==> src/rtl/fetch_stage.sv <==
// Instruction fetch stage: sequential PC advance, I-cache handshake, stall hold
// buffer and redirect handling with a drain state for an in-flight cache read.
module fetch_stage (
  input  logic        clk,
  input  logic        reset,
  input  logic        stall,
  input  logic        redirect,
  input  logic [15:0] redirect_pc,
  input  logic        icache_resp,
  input  logic [15:0] icache_rdata,
  output logic        icache_read,
  output logic [15:0] icache_address,
  output logic [15:0] pc,
  output logic [31:0] ifid_out,
  output logic        ifid_load,
  output logic        ifid_squash
);

  typedef enum logic [1:0] {
    FETCH = 2'd0,
    HOLD  = 2'd1,
    DRAIN = 2'd2
  } state_t;

  state_t      state;
  logic [15:0] hold_buf;
  logic [15:0] pending;
  logic [15:0] pc_plus2;

  assign pc_plus2       = pc + 16'd2;
  assign icache_address = pc;

  // Outputs stay combinational from state so that reset drops the cache
  // request and a redirect squashes IF/ID within the same cycle.
  always_comb begin
    icache_read = 1'b0;
    ifid_load   = 1'b0;
    ifid_squash = redirect | reset;
    ifid_out    = {pc_plus2, icache_rdata};
    if (!reset) begin
      unique case (state)
        FETCH: begin
          icache_read = 1'b1;
          ifid_load   = icache_resp & ~redirect & ~stall;
        end
        HOLD: begin
          ifid_out  = {pc_plus2, hold_buf};
          ifid_load = ~redirect & ~stall;
        end
        DRAIN: icache_read = 1'b1;
        default: ;
      endcase
    end
  end

  always_ff @(posedge clk or posedge reset) begin
    if (reset) begin
      state    <= FETCH;
      pc       <= '0;
      hold_buf <= '0;
      pending  <= '0;
    end else begin
      unique case (state)
        FETCH: begin
          if (redirect) begin
            if (icache_resp) begin
              pc <= redirect_pc;
            end else begin
              pending <= redirect_pc;
              state   <= DRAIN;
            end
          end else if (icache_resp) begin
            if (stall) begin
              hold_buf <= icache_rdata;
              state    <= HOLD;
            end else begin
              pc <= pc_plus2;
            end
          end
        end
        HOLD: begin
          if (redirect) begin
            pc    <= redirect_pc;
            state <= FETCH;
          end else if (!stall) begin
            pc    <= pc_plus2;
            state <= FETCH;
          end
        end
        DRAIN: begin
          if (redirect) pending <= redirect_pc;
          // The outstanding read completes at the old address; its data is dropped.
          if (icache_resp) begin
            pc    <= redirect ? redirect_pc : pending;
            state <= FETCH;
          end
        end
        default: state <= FETCH;
      endcase
    end
  end

endmodule

==> config.mk <==
export PLATFORM = ihp-sg13g2
export DESIGN_NAME = fetch_stage
export DESIGN_NICKNAME = d
export VERILOG_FILES = /design/src/rtl/fetch_stage.sv
export SDC_FILE = /design/constraint.sdc
export NUM_CORES = 1
export LEC_CHECK = 0
export CAP_MARGIN = 20
export CORE_ASPECT_RATIO = 1.5
export CORE_UTILIZATION = 38
export DETAILED_ROUTE_END_ITERATION = 10
export DONT_BUFFER_PORTS = 1
export PLACE_DENSITY = 0.54
export SLEW_MARGIN = 20
export SYNTH_ARGS = -nofsm -noshare
export SYNTH_HDL_FRONTEND = slang
export SYNTH_SLANG_ARGS = --single-unit
==> constraint.sdc <==
create_clock -name clk -period 3.1 [get_ports clk]
set_input_delay 0.62 -clock clk [delete_from_list [all_inputs] [get_ports clk]]
set_output_delay 0.62 -clock clk [all_outputs]
set_load 0.01 [all_outputs]
# After elaboration in Yosys (flattened, before gate mapping)
# Index checks and enable logic that the tools add are counted.
# word_totals
regBits	50
inputBits	37
out_inout_bits	67
wordCells	54
# classes
add_sub_neg	1
eq_ne	10
mux	25
bitwise_logic	6
reduce_logical	8
# op_table
cell	count
$mux 16	11
$pmux 16 s3	1
$pmux 16 s2	1
$add 16x2->16 const B	1
$mux 2	7
$ne 3x3->1 const B	4
$ne 2x2->1 const B	4
$pmux 2 s3	1
$reduce_and 3->1	2
$reduce_and 5->1	1
$reduce_and 4->1	1
$and 1x1->1	3
$mux 1	3
$reduce_bool 3->1	1
$eq 2x1->1 const B	1
$eq 2x2->1 const B	1
$logic_not 2->1	1
$not 1->1	2
$pmux 1 s2	1
$reduce_bool 2->1	1
$reduce_or 2->1	1
$or 1x1->1	1

# Depth between registers and ports, before layout
# Gate-level depths: netlist of run 1.
# depth
word_depth	5
mapped_depth	7

# Worst setup path before layout of run 1
# No wires, ideal clock.
# synth_path
kind	input port to output port
startpoint	input port reset
endpoint	output port ifid_squash
t_arrival_ps	1588
required_ps	2480
slack_ps	892
stages	2
path_buffers	0
path_cell_list	inv_1 > nand2_1
# synth_via
elab_chain_len	1
# synth_rtl
item	line_no	text
start: declaration	5	input logic reset,
$or 1x1->1	38	ifid_squash = redirect | reset;
end: declaration	16	output logic ifid_squash
# No other way between the ends.

# Worst setup path in the final report of run 1
# layout_path
startpoint	register pc[5], in the netlist icache_address[5]
endpoint	output port ifid_out[31]
# layout_via
elab_chain_len	1
# layout_rtl
item	line_no	text
start: declaration	13	output logic [15:0] pc,
start signal: assignment	67	pc <= redirect_pc;
start signal: assignment	77	pc <= pc_plus2;
start signal: assignment	83	pc <= redirect_pc;
$add 16x2->16	30	assign pc_plus2 = pc + 16'd2;
end: declaration	14	output logic [31:0] ifid_out,
# No other way between the ends.

==> impl_results.md, run 1 <==
- Syn Nets: between 300 and 400
- Pwr/cell area: 329 mW/mm^2
- Worst-path clk slew: around 30 ps
- Vias in the first global route: 2220
- Routability cong.: slightly above 0.5
- Ys Warns: 1
- Worst Path Arrival: about 1600 ps
- Number of diodes: 0
- Placed Area: 0.00507 sq mm
- Sink Count: 50
- Nets: between 300 and 400
- Hold Path Class: register to register
- Skew-Pair Late Insertion Delay: around 180 ps
- R2R Path Start: state[1]$_DFFE_PP0P_
- R2R depth: 8
- Bufs on Longest Clock Path: 2
- Most frequent cells in the layout: 50 x dfrbpq_1, 45 x mux2_1, 29 x o21ai_1
- # H-tree levels: 3
- Leakage power: slightly above 500 nW
- Synth-to-Final Area Change: 2.81%
- RSZ-0062 raised after global routing: false
- WS Path Type: register to output pin
- Mapped cell area: 0.00517 sq mm
- Maximum vdd drop: between 2000 and 2500 uV
- Sequential area share after synthesis: between 40% and 50%
- # port buffers: 0
- WP data required: 2480 ps
- RR Endpoint: icache_address[8]$_DFFE_PP0P_
- Die W: between 100 and 150 um
- Largest net degree at the start of global routing: 34
- Post-CTS Repair Setup Buffers: 0
- Syn Inst Count: 302
- Initial antenna violation count: 0
- PnR Total Power: about 1.8 mW
- Synth top area share: a little under half
- Tcrit/Tclk final: 70.7%
- Top post-synthesis cells by area: dfrbpq_1 47%, mux2_1 16%, o21ai_1 5.1%
- Hold EP: pending[12]$_DFFE_PP0P_
- Total track usage: 6.43%
- Worst setup skew after layout: 3.36 ps
- Final antenna-violating net count: 0
- Worst R2R Setup Slack: ~1500 ps
- WHS Path Cells: 2
- Global-route wire length before repair: approximately 16000 um
- Layout cell share with drive strength beyond 1: around 4.2%
- Design area: 0.00532 sq mm
- Full die area: 0.0232 sq mm
- Worst Tran Pin Value: about 670 ps
- # rows: 37
- Commonest non-fill, non-tap cell in the layout: dfrbpq_1
- Critical path peak fanout: 7
- Total global routing overflow: 0
- TritonRoute pass-1 iters: 4
- Via density: 6.75
- Total negative slack: 0 ps
- Number of distinct library cells after synthesis: 29
- Critical hold path startpoint: pending[12]$_DFFE_PP0P_
- Syn avg cell area: between 15 and 20 sq um
- Residual DRC count: 0
- Number of hold buffers added after CTS: 0
- CTS tree: built
- HPWL after detailed placement: about 8300 um
- Yosys top cell by area: dfrbpq_1
- Routed WL: 10400 um
- Via count: between 2000 and 2500
- Max-Cap Viols: 0
- Max-fanout violation count: 0
- Status: finished, final reports clean
- CP startpoint kind: register
- Root Driver: buf_8
- Relative slew slack: 73.2%
- DR iter-0 viols: slightly below 100
- Register bit count reported by yosys: 50
- Max Freq: 456 MHz
- I/O pin count: roughly 100
- # Taps: 0
- Core ar.: roughly 0.013 sq mm
- Initial core utilization: about two fifths
- Final core utilization: about two fifths
- CTS Buf Count: 9
- Period minus WS final: 2190 ps
- Wire per inst: about 34 um
- Final Hold Violating Endpoints: 0
- Post-cts resize count: 0
- Max-slew violation count: 0
- Crit end category: output pin
- Die H: roughly 180 um
- Setup violations, final: 0
## cells in the mapped netlist (all sizes together)
master and n:
xnor2 9, nor4 4, a21o 1, nand3 6, a22oi 3, buf 35, and4 2, nor3 12
mux2 45, a221oi 11, nor2 19, nand2b 3, xor2 5, o21ai 29, inv 19, nand3b 1
and2 2, or4 2, nand4 3, or2 1, a21oi 8, dfrbpq 50, nor2b 7, nand2 25
## power by group
part	switching (mW)	total (mW)	internal, mW
clock network	0.166	0.386	0.220
logic	0.131	0.241	0.110
registers	0.0917	1.12	1.03
total	0.389	1.75	1.36
## layout make-up
type	count	area, sq um
multi-input cells	198	2340
flip-flops and latches	50	2450
inverters	19	103
fillers	843	7910
clock inverters	6	32.7
clock buffers	9	212
repair buffers	25	181
## registers in the layout (all words and copies together) (netlist names)
signal and flops:
state 2, pending 16, icache_address 16, hold_buf 16
## metrics by stage
| step | cells | worst slack, ps | hold WS (ps) |
|---|---|---|---|
| after floorplan | 302 | 892 | 279 |
| after global placement | 292 | 1010 | 290 |
| after detailed placement | 292 | 999 | 295 |
| after CTS | 307 | 889 | 306 |
| after global routing | 307 | 730 | 327 |
| final | 307 | 907 | 302 |
## critical path, stage by stage (launching register included)
cell and delay [ps]:
dfrbpq_1 320, nand4_1 360, nor4_2 270, nand3_1 240, xnor2_1 200
## per-layer routing
metal	vias up	wire, um	global-route usage (%)
Metal1	1086	-	-
Metal2	962	5710	16.8
Metal3	25	4660	9.85
Metal4	0	77	0.0207
Metal5	-	0	0
## how the worst max path moves through the flow
| stage | start | endpoint | slack, ps |
|---|---|---|---|
| after global placement | reset | ifid_out[11] | 1010 |
| after CTS | icache_address[5]$_DFFE_PP0P_ | ifid_out[31] | 890 |
| final | icache_address[5]$_DFFE_PP0P_ | ifid_out[31] | 910 |
| after floorplan | reset | ifid_squash | 890 |
| after detailed placement | reset | ifid_out[11] | 1000 |
| after global routing | icache_address[5]$_DFFE_PP0P_ | ifid_out[31] | 730 |
## logic make-up after synthesis
family	after synthesis	synth area share (%)
AOI/OAI and AO/OA	52	10.4
xor gates and xnor gates	14	3.93
buffers and inverters	54	7.43
DFF	50	47.3
muxes	45	15.8
and+or+nand+nor	87	15.1
Power figures use the tool's default switching activity.
==> run 2: changes to the inputs <==
Settings changed: ABC_AREA set to 1, PLACE_DENSITY 0.54 to 0.56.
Clock period 3.1 ns to 2 ns, I/O delays scaled along.
==> run 2 against run 1 <==
Net effect:
- largest power group unchanged
- first-iteration DRC count grew 19%
- flip-flop and latch count is the same
- via count grew 8.2%
- setup slack lost 810 ps
- cell area shrank 2.1%
- sequential share of layout area grew 0.98 points
- global-route usage shrank 0.19 points
- non-clock buffer count grew 18
- routed wire length shrank 5.3%
- combinational power grew to 4.6 times the previous value
- area after synthesis shrank 4.5%
- power grew 120%
==> impl_results.md, run 2 <==
- Core ar.: 0.0126 sq mm (was 0.0132 sq mm)
- Synth-to-Final Area Change: 5.44% (was 2.81%)
- Critical path's slowest cell: dfrbpq_1 (was nand4_1)
- I/O pin count: 104 (unchanged)
- Max-slew violation count: 0 (unchanged)
- Layout cell share with drive strength beyond 1: 5.82% (was 4.23%)
- Placed Area: 0.00498 sq mm (was 0.00507 sq mm)
- Post-synth top cells: 51 x nand2_1, 50 x dfrbpq_1, 48 x inv_1 (was 50 x dfrbpq_1, 45 x mux2_1, 29 x o21ai_1)
- CTS Buf Count: 9 (unchanged)
- Global-route wire length before repair: 15400 um (was 16200 um)
- Crit-path max cell delay: 190 ps (was 360 ps)
- Period minus WS final: 1900 ps
- Die W: 128 um (was 130 um)
- Setup slack after placement: 162 ps (was 999 ps)
- CTS tree: built (unchanged)
- Max-Cap Viols: 0 (unchanged)
- Via count: 2243 (was 2073)
- Nets: 394 (was 340)
- Number of distinct library cells after synthesis: 23 (was 29)
- Critical Path Stages: 11 (was 4)
- CP delay by family, top: simple AND/OR/NAND/NOR gates (unchanged)
- Total global routing overflow: 0 (unchanged)
- Setup violations, final: 0 (unchanged)
- Sink Count: 50 (unchanged)
- # Taps: 0 (unchanged)
- Max Freq: between 500 and 600 MHz
- RSZ-0062 raised after global routing: true (was false)
- Cell count after placement: 339 (was 292)
- Register bit count reported by yosys: 50 (unchanged)
- Vias in the first global route: 2368 (was 2220)
- Cell-internal power: 2.59 mW (was 1.36 mW)
- Routed WL: 9890 um (was 10400 um)
- Pwr/cell area: 723 mW/mm^2 (was 329 mW/mm^2)
- Maximum vdd drop: 8440 uV (was 2220 uV)
- Clk pwr share: 10.7% (was 22.0%)
- Residual DRC count: 0 (unchanged)
- WS Path Type: register to output pin (unchanged)
- Routed Metal3 length: 4550 um (was 4660 um)
- Skew-Pair Late Insertion Delay: 240 ps (was 180 ps)
- Top post-synthesis cells by area: dfrbpq_1 50%, nand2_1 7.5%, inv_1 5.3% (was dfrbpq_1 47%, mux2_1 16%, o21ai_1 5.1%)
- Ys Warns: 1 (unchanged)
- Commonest non-fill, non-tap cell in the layout: inv_1 (was dfrbpq_1)
- Mapped cell area: 0.00494 sq mm (was 0.00517 sq mm)
- Number of diodes: 0 (unchanged)
- Syn avg cell area: 14.8 sq um (was 17.1 sq um)
- Sw Share: 31.1% (was 22.2%)
- Critical path peak fanout: 4 (was 7)
- Worst hold slack: 277 ps (was 302 ps)
- Final antenna-violating net count: 0 (unchanged)
- R2R depth: 8 (unchanged)
- Metal4 WL: 141 um (was 77 um)
- Die H: 175 um (was 178 um)
- Initial core utilization: 39.2% (was 39.1%)
- Initial antenna violation count: 0 (unchanged)
- Worst-path clk slew: 50 ps (was 30 ps)
- Root Driver: buf_4 (was buf_8)
- Worst Setup Slack, final: 97.1 ps (was 907 ps)
- Critical path, cell by cell: nand2_2 -> nor3_2 -> nand4_1 -> buf_2 -> nor3_2 -> nand3_1 -> buf_4 -> nor3_2 -> nand2_2 -> nand2_1 -> nand2_2 (was nand4_1 -> nor4_2 -> nand3_1 -> xnor2_1)
- PnR Total Power: 3.77 mW (was 1.75 mW)
- Synth top area share: 49.6% (was 47.3%)
- Relative slew slack: 90.1% (was 73.2%)
- Design area: 0.00521 sq mm (was 0.00532 sq mm)
- Routability cong.: 0.535 (was 0.513)
- # port buffers: 0 (unchanged)
- Yosys top cell by area: dfrbpq_1 (unchanged)
- Count leader, synth: nand2_1 (was dfrbpq_1)
- Status: finished, final reports clean (unchanged)
- Final Hold Violating Endpoints: 0 (unchanged)
- Wire per inst: 27.4 um (was 34.0 um)
- Worst Tran Pin Value: 249 ps (was 673 ps)
- WHS Path Cells: 2 (unchanged)
- Tcrit/Tclk final: a little over nine tenths
- CP startpoint kind: register (unchanged)
- Hold Path Class: input port to register (was register to register)
- # rows: 36 (was 37)
- WP data required: 1600 ps (was 2480 ps)
- Switching power: 1.17 mW (was 389 uW)
- Syn Nets: 371 (was 339)
- HPWL after detailed placement: 7910 um (was 8260 um)
- Total track usage: 6.24% (was 6.43%)
- Sequential area share after synthesis: 49.6% (was 47.3%)
- Worst Path Arrival: 1500 ps (was 1570 ps)
- Metal2 wire length: 5200 um (was 5710 um)
- Most frequent cells in the layout: 53 x inv_1, 50 x nand2_1, 50 x dfrbpq_1 (was 50 x dfrbpq_1, 45 x mux2_1, 29 x o21ai_1)
- Reg power frac: 59.6% (was 64.2%)
- Commonest register cell after synthesis: dfrbpq_1 (unchanged)
- # H-tree levels: 3 (unchanged)
- Total negative slack: 0 ps (unchanged)
- TritonRoute pass-1 iters: 4 (unchanged)
- CP bufs+invs: 2 (was 0)
- Finished Layout Cells: 361 (was 307)
- Final core utilization: 41.3% (was 40.2%)
- Crit end category: output pin (unchanged)
- Worst setup skew after layout: 3.49 ps (was 3.36 ps)
- Largest net degree at the start of global routing: 22 (was 34)
- Bufs on Longest Clock Path: 2 (unchanged)
- Max-fanout violation count: 0 (unchanged)
- Via density: 6.21 (was 6.75)
- Leakage power: 479 nW (was 514 nW)
- DR iter-0 viols: 115 (was 97)
- Full die area: 0.0224 sq mm (was 0.0232 sq mm)
- Syn Inst Count: 334 (was 302)
- Comb power frac: 29.7% (was 13.8%)
-- run 2: kinds of logic (layout without fill, tap and decap cells) --
group           after synthesis  in the layout  share of synthesized area [%]
compound gates               81             81                           16.7
xor+xnor                     10             10                           2.94
buf+inv                      79            106                           9.88
flops                        50             50                           49.6
mux                          12             12                           4.41
simple gates                102            102                           16.5
-- run 2: area by class of cell --
type	count	area, sq um
multi-input cells	205	2010
fillers	812	7400
flip-flops and latches	50	2450
inverters	48	263
repair buffers	43	323
clock buffers	9	131
clock inverters	6	32.7
-- run 2: repair_timing --
| action | 4_1_cts | 5_1_grt |
|---|---|---|
| setup buffers | 4 | 3 |
| gates resized for setup | 0 | 2 |
| pin swaps | 2 | 1 |
| hold buffers | 0 | 0 |
| endpoints found under the setup margin | 3 | 3 |
-- run 2: layer usage --
layer	share of wire, %	track usage, %
Metal4	1.4	0
Metal3	46	9.88
Metal5	0	0
Metal2	53	15.6
-- run 2: worst register-to-register path, delay by kind of cell, from the launching register on --
family | cells | stage delay, ps
flops | 1 | 240
mux | 1 | 220
buf+inv | 4 | 520
simple gates | 3 | 440
-- run 2: path summary, 6_finish.rpt --
kind,start,slack (ps),end
setup / recovery,icache_address[2]$_DFFE_PP0P_,100,ifid_out[31]
hold / removal,icache_rdata[8],280,hold_buf[8]$_DFFE_PP0P_
setup reg to reg,state[1]$_DFFE_PP0P_,470,pending[4]$_DFFE_PP0P_
hold reg to reg,pending[14]$_DFFE_PP0P_,300,pending[14]$_DFFE_PP0P_
max in group asynchronous,reset,770,hold_buf[5]$_DFFE_PP0P_
min in group asynchronous,reset,520,state[0]$_DFFE_PP0P_
-- run 2: power by group through the flow --
stage / Combinational, mW / Clock, mW / Sequential, mW
2_1_floorplan: 0.929 / 0 / 2.21
3_3_place_gp: 1.11 / 0 / 2.26
3_5_place_dp: 1.14 / 0 / 2.27
4_1_cts: 1.14 / 0.423 / 2.25
5_1_grt: 1.28 / 0.453 / 2.29
6_report: 1.12 / 0.404 / 2.24
==> run 3: changes to the inputs <==
Settings changed: CORE_UTILIZATION 38 to 35, PLACE_DENSITY 0.56 to 0.52.
==> run 3 against run 2 <==
Net effect:
- die area grew 6.5%
- register-to-register slack worse by 40 ps
- core utilization down 3.2 points
- clock power up 49%
- clock skew decreased by 0.94 ps
- first-iteration DRC count is 8.7% lower
- via count decreased by 1.2%
- setup slack better by 44 ps
- sequential power barely moved
- clock-buffer cell count is the same
- highest routed layer unchanged
==> impl_results.md, run 3 (synthesis results as in run 2) <==
- CP delay by family, top: simple AND/OR/NAND/NOR gates (unchanged)
- Sink Count: 50 (unchanged)
- Maximum vdd drop: 6370 uV (was 8440 uV)
- Finished Layout Cells: 359 (was 361)
- Skew-Pair Late Insertion Delay: 170 ps (was 240 ps)
- Critical path startpoint: icache_address[2]$_DFFE_PP0P_ (unchanged)
- DR iter-0 viols: 105 (was 115)
- Routability cong.: 0.544 (was 0.535)
- Residual DRC count: 0 (unchanged)
- Die W: 132 um (was 128 um)
- Worst Tran Pin Value: 341 ps (was 249 ps)
- # Taps: 0 (unchanged)
- Commonest non-fill, non-tap cell in the layout: inv_1 (unchanged)
- CTS Buf Count: 9 (unchanged)
- Hold Path Class: register to register (was input port to register)
- Cell count after placement: 337 (was 339)
- CP bufs+invs: 0 (was 2)
- Most frequent cells in the layout: 53 x inv_1, 49 x nand2_1, 49 x dfrbpq_1 (was 53 x inv_1, 50 x nand2_1, 50 x dfrbpq_1)
- TritonRoute pass-1 iters: 4 (unchanged)
- # rows: 38 (was 36)
- Routed WL: 10000 um (was 9890 um)
- Root Driver: buf_8 (was buf_4)
- Vias in the first global route: 2396 (was 2368)
- Number of diodes: 0 (unchanged)
- Synth-to-Final Area Change: 6.79% (was 5.44%)
- Worst setup path end: ifid_out[31] (unchanged)
- Worst Path Arrival: 1460 ps (was 1500 ps)
- Worst R2R Setup Slack: 430 ps (was 470 ps)
- WS Path Type: register to output pin (unchanged)
- Worst setup skew after layout: 2.55 ps (was 3.49 ps)
- Worst-path clk slew: 30 ps (was 50 ps)
- WP data required: 1600 ps (about the same)
- Via count: 2217 (was 2243)
- Leakage power: 554 nW (was 479 nW)
- CTS tree: built (unchanged)
- Nets: 392 (was 394)
- Cell mode on critical path: nor3_2
- RR Endpoint: icache_address[15]$_DFFE_PP0P_ (was pending[4]$_DFFE_PP0P_)
- HPWL after detailed placement: 7960 um (was 7910 um)
- Total track usage: 5.98% (was 6.24%)
- Pwr/cell area: 756 mW/mm^2 (was 723 mW/mm^2)
- Layout cell share with drive strength beyond 1: 5.85% (was 5.82%)
- Critical path peak fanout: 4 (unchanged)
- Setup violations, final: 0 (unchanged)
- R2R Path Start: icache_address[2]$_DFFE_PP0P_ (was state[1]$_DFFE_PP0P_)
- Relative slew slack: 86.4% (was 90.1%)
- Initial antenna violation count: 0 (unchanged)
- Crit-path max cell delay: 190 ps (about the same)
- Global-route wire length before repair: 15900 um (was 15400 um)
- Status: finished, final reports clean (unchanged)
- Final antenna-violating net count: 0 (unchanged)
- Crit end category: output pin (unchanged)
- Critical path's slowest cell: dfrbpq_1 (unchanged)
- Max-fanout violation count: 0 (unchanged)
- Max-Cap Viols: 0 (unchanged)
- Largest net degree at the start of global routing: 22 (unchanged)
- Max Freq: 538 MHz (was 526 MHz)
- R2R depth: 11 (was 8)
- PnR Total Power: 3.99 mW (was 3.77 mW)
- # H-tree levels: 3 (unchanged)
- Full die area: 0.0238 sq mm (was 0.0224 sq mm)
- # port buffers: 0 (unchanged)
- Critical path, cell by cell: nand2_2 -> nor3_2 -> nand4_1 -> nor3_2 -> nand3_1 -> nor3_2 -> nand3_1 -> nand2_2 (was nand2_2 -> nor3_2 -> nand4_1 -> buf_2 -> nor3_2 -> nand3_1 -> buf_4 -> nor3_2 -> nand2_2 -> nand2_1 -> nand2_2)
- Total global routing overflow: 0 (unchanged)
- Via density: 6.18 (was 6.21)
- CP startpoint kind: register (unchanged)
- Tcrit/Tclk final: 92.9% (was 95.1%)
- Core ar.: 0.0139 sq mm (was 0.0126 sq mm)
- Initial core utilization: 35.7% (was 39.2%)
- Fill cells: 909 (was 812)
- I/O pin count: 104 (unchanged)
- Die H: 181 um (was 175 um)
- Period minus WS final: 1860 ps (was 1900 ps)
- Critical Path Stages: 8 (was 11)
- Wire per inst: 27.9 um (was 27.4 um)
- Max-slew violation count: 0 (unchanged)
- Number of hold buffers added after CTS: 0 (unchanged)
- Final Hold Violating Endpoints: 0 (unchanged)
- Bufs on Longest Clock Path: 2 (unchanged)
## run 3: changes by cell type in the layout (fill, tap and decap cells not counted), sizes merged
cell	previous run	this run
buf	52	50
## run 3: what timing repair did
action | CTS | global route
setup endpoints to repair | 1 | 3
gates resized for setup | 0 | 3
gates cloned | 0 | 0
pin swaps | 2 | 8
setup buffers | 1 | 6
## run 3: stage by stage
step | setup WS [ps] | instance area [sq um] | TNS (ps) | utilization, % | hold slack [ps]
after floorplan | 297 | 4940 | 0 | - | 268
after global placement | 235 | 4970 | 0 | 35.9 | 279
after detailed placement | 189 | 4970 | 0 | 35.9 | 284
after CTS | 27.0 | 5220 | 0 | 37.7 | 294
after global routing | -21.7 | 5280 | -22.8 | 38.1 | 311
final | 141 | 5280 | 0 | 38.1 | 289
## run 3: tightest hold or removal path, cell delays in order, from the launching register on
cell      delay [ps]
dfrbpq_1         180
nand2_1           40
o21ai_1           40
## run 3: power by group
part / switching (mW) / internal (mW) / total [mW]
Clock: 0.259 / 0.340 / 0.600
Sequential: 0.250 / 2.01 / 2.26
Combinational: 0.706 / 0.428 / 1.13
Total: 1.22 / 2.77 / 3.99
## run 3: worst min-delay path by stage
stage	from	to	slack (ps)	cells past startpoint
3_3_place_gp	pending[12]$_DFFE_PP0P_	pending[12]$_DFFE_PP0P_	280	2
2_1_floorplan	pending[0]$_DFFE_PP0P_	pending[0]$_DFFE_PP0P_	270	2
6_report	hold_buf[4]$_DFFE_PP0P_	hold_buf[4]$_DFFE_PP0P_	290	2
4_1_cts	hold_buf[3]$_DFFE_PP0P_	hold_buf[3]$_DFFE_PP0P_	290	2
5_1_grt	hold_buf[3]$_DFFE_PP0P_	hold_buf[3]$_DFFE_PP0P_	310	2
3_5_place_dp	hold_buf[3]$_DFFE_PP0P_	hold_buf[3]$_DFFE_PP0P_	280	2
## run 3: layout make-up
| type | instances | area, sq um | share of cell area, % |
|---|---|---|---|
| flip-flops and latches | 50 | 2450 | 46.5 |
| multi-input cells | 205 | 2010 | 38.1 |
| repair buffers | 41 | 307 | 5.81 |
| inverters | 48 | 263 | 4.99 |
| clock buffers | 9 | 212 | 4.02 |
| clock inverters | 6 | 32.7 | 0.619 |
## run 3: per-layer routing
| layer | vias up | global-route usage, % | part of all wire (%) | wire length, um |
|---|---|---|---|---|
| Metal4 | 0 | 0.291 | 2.1 | 211 |
| Metal3 | 20 | 9.66 | 47 | 4720 |
| Metal2 | 1030 | 14.6 | 51 | 5100 |
| Metal5 | - | 0 | 0 | 0 |
| Metal1 | 1167 | - | - | - |
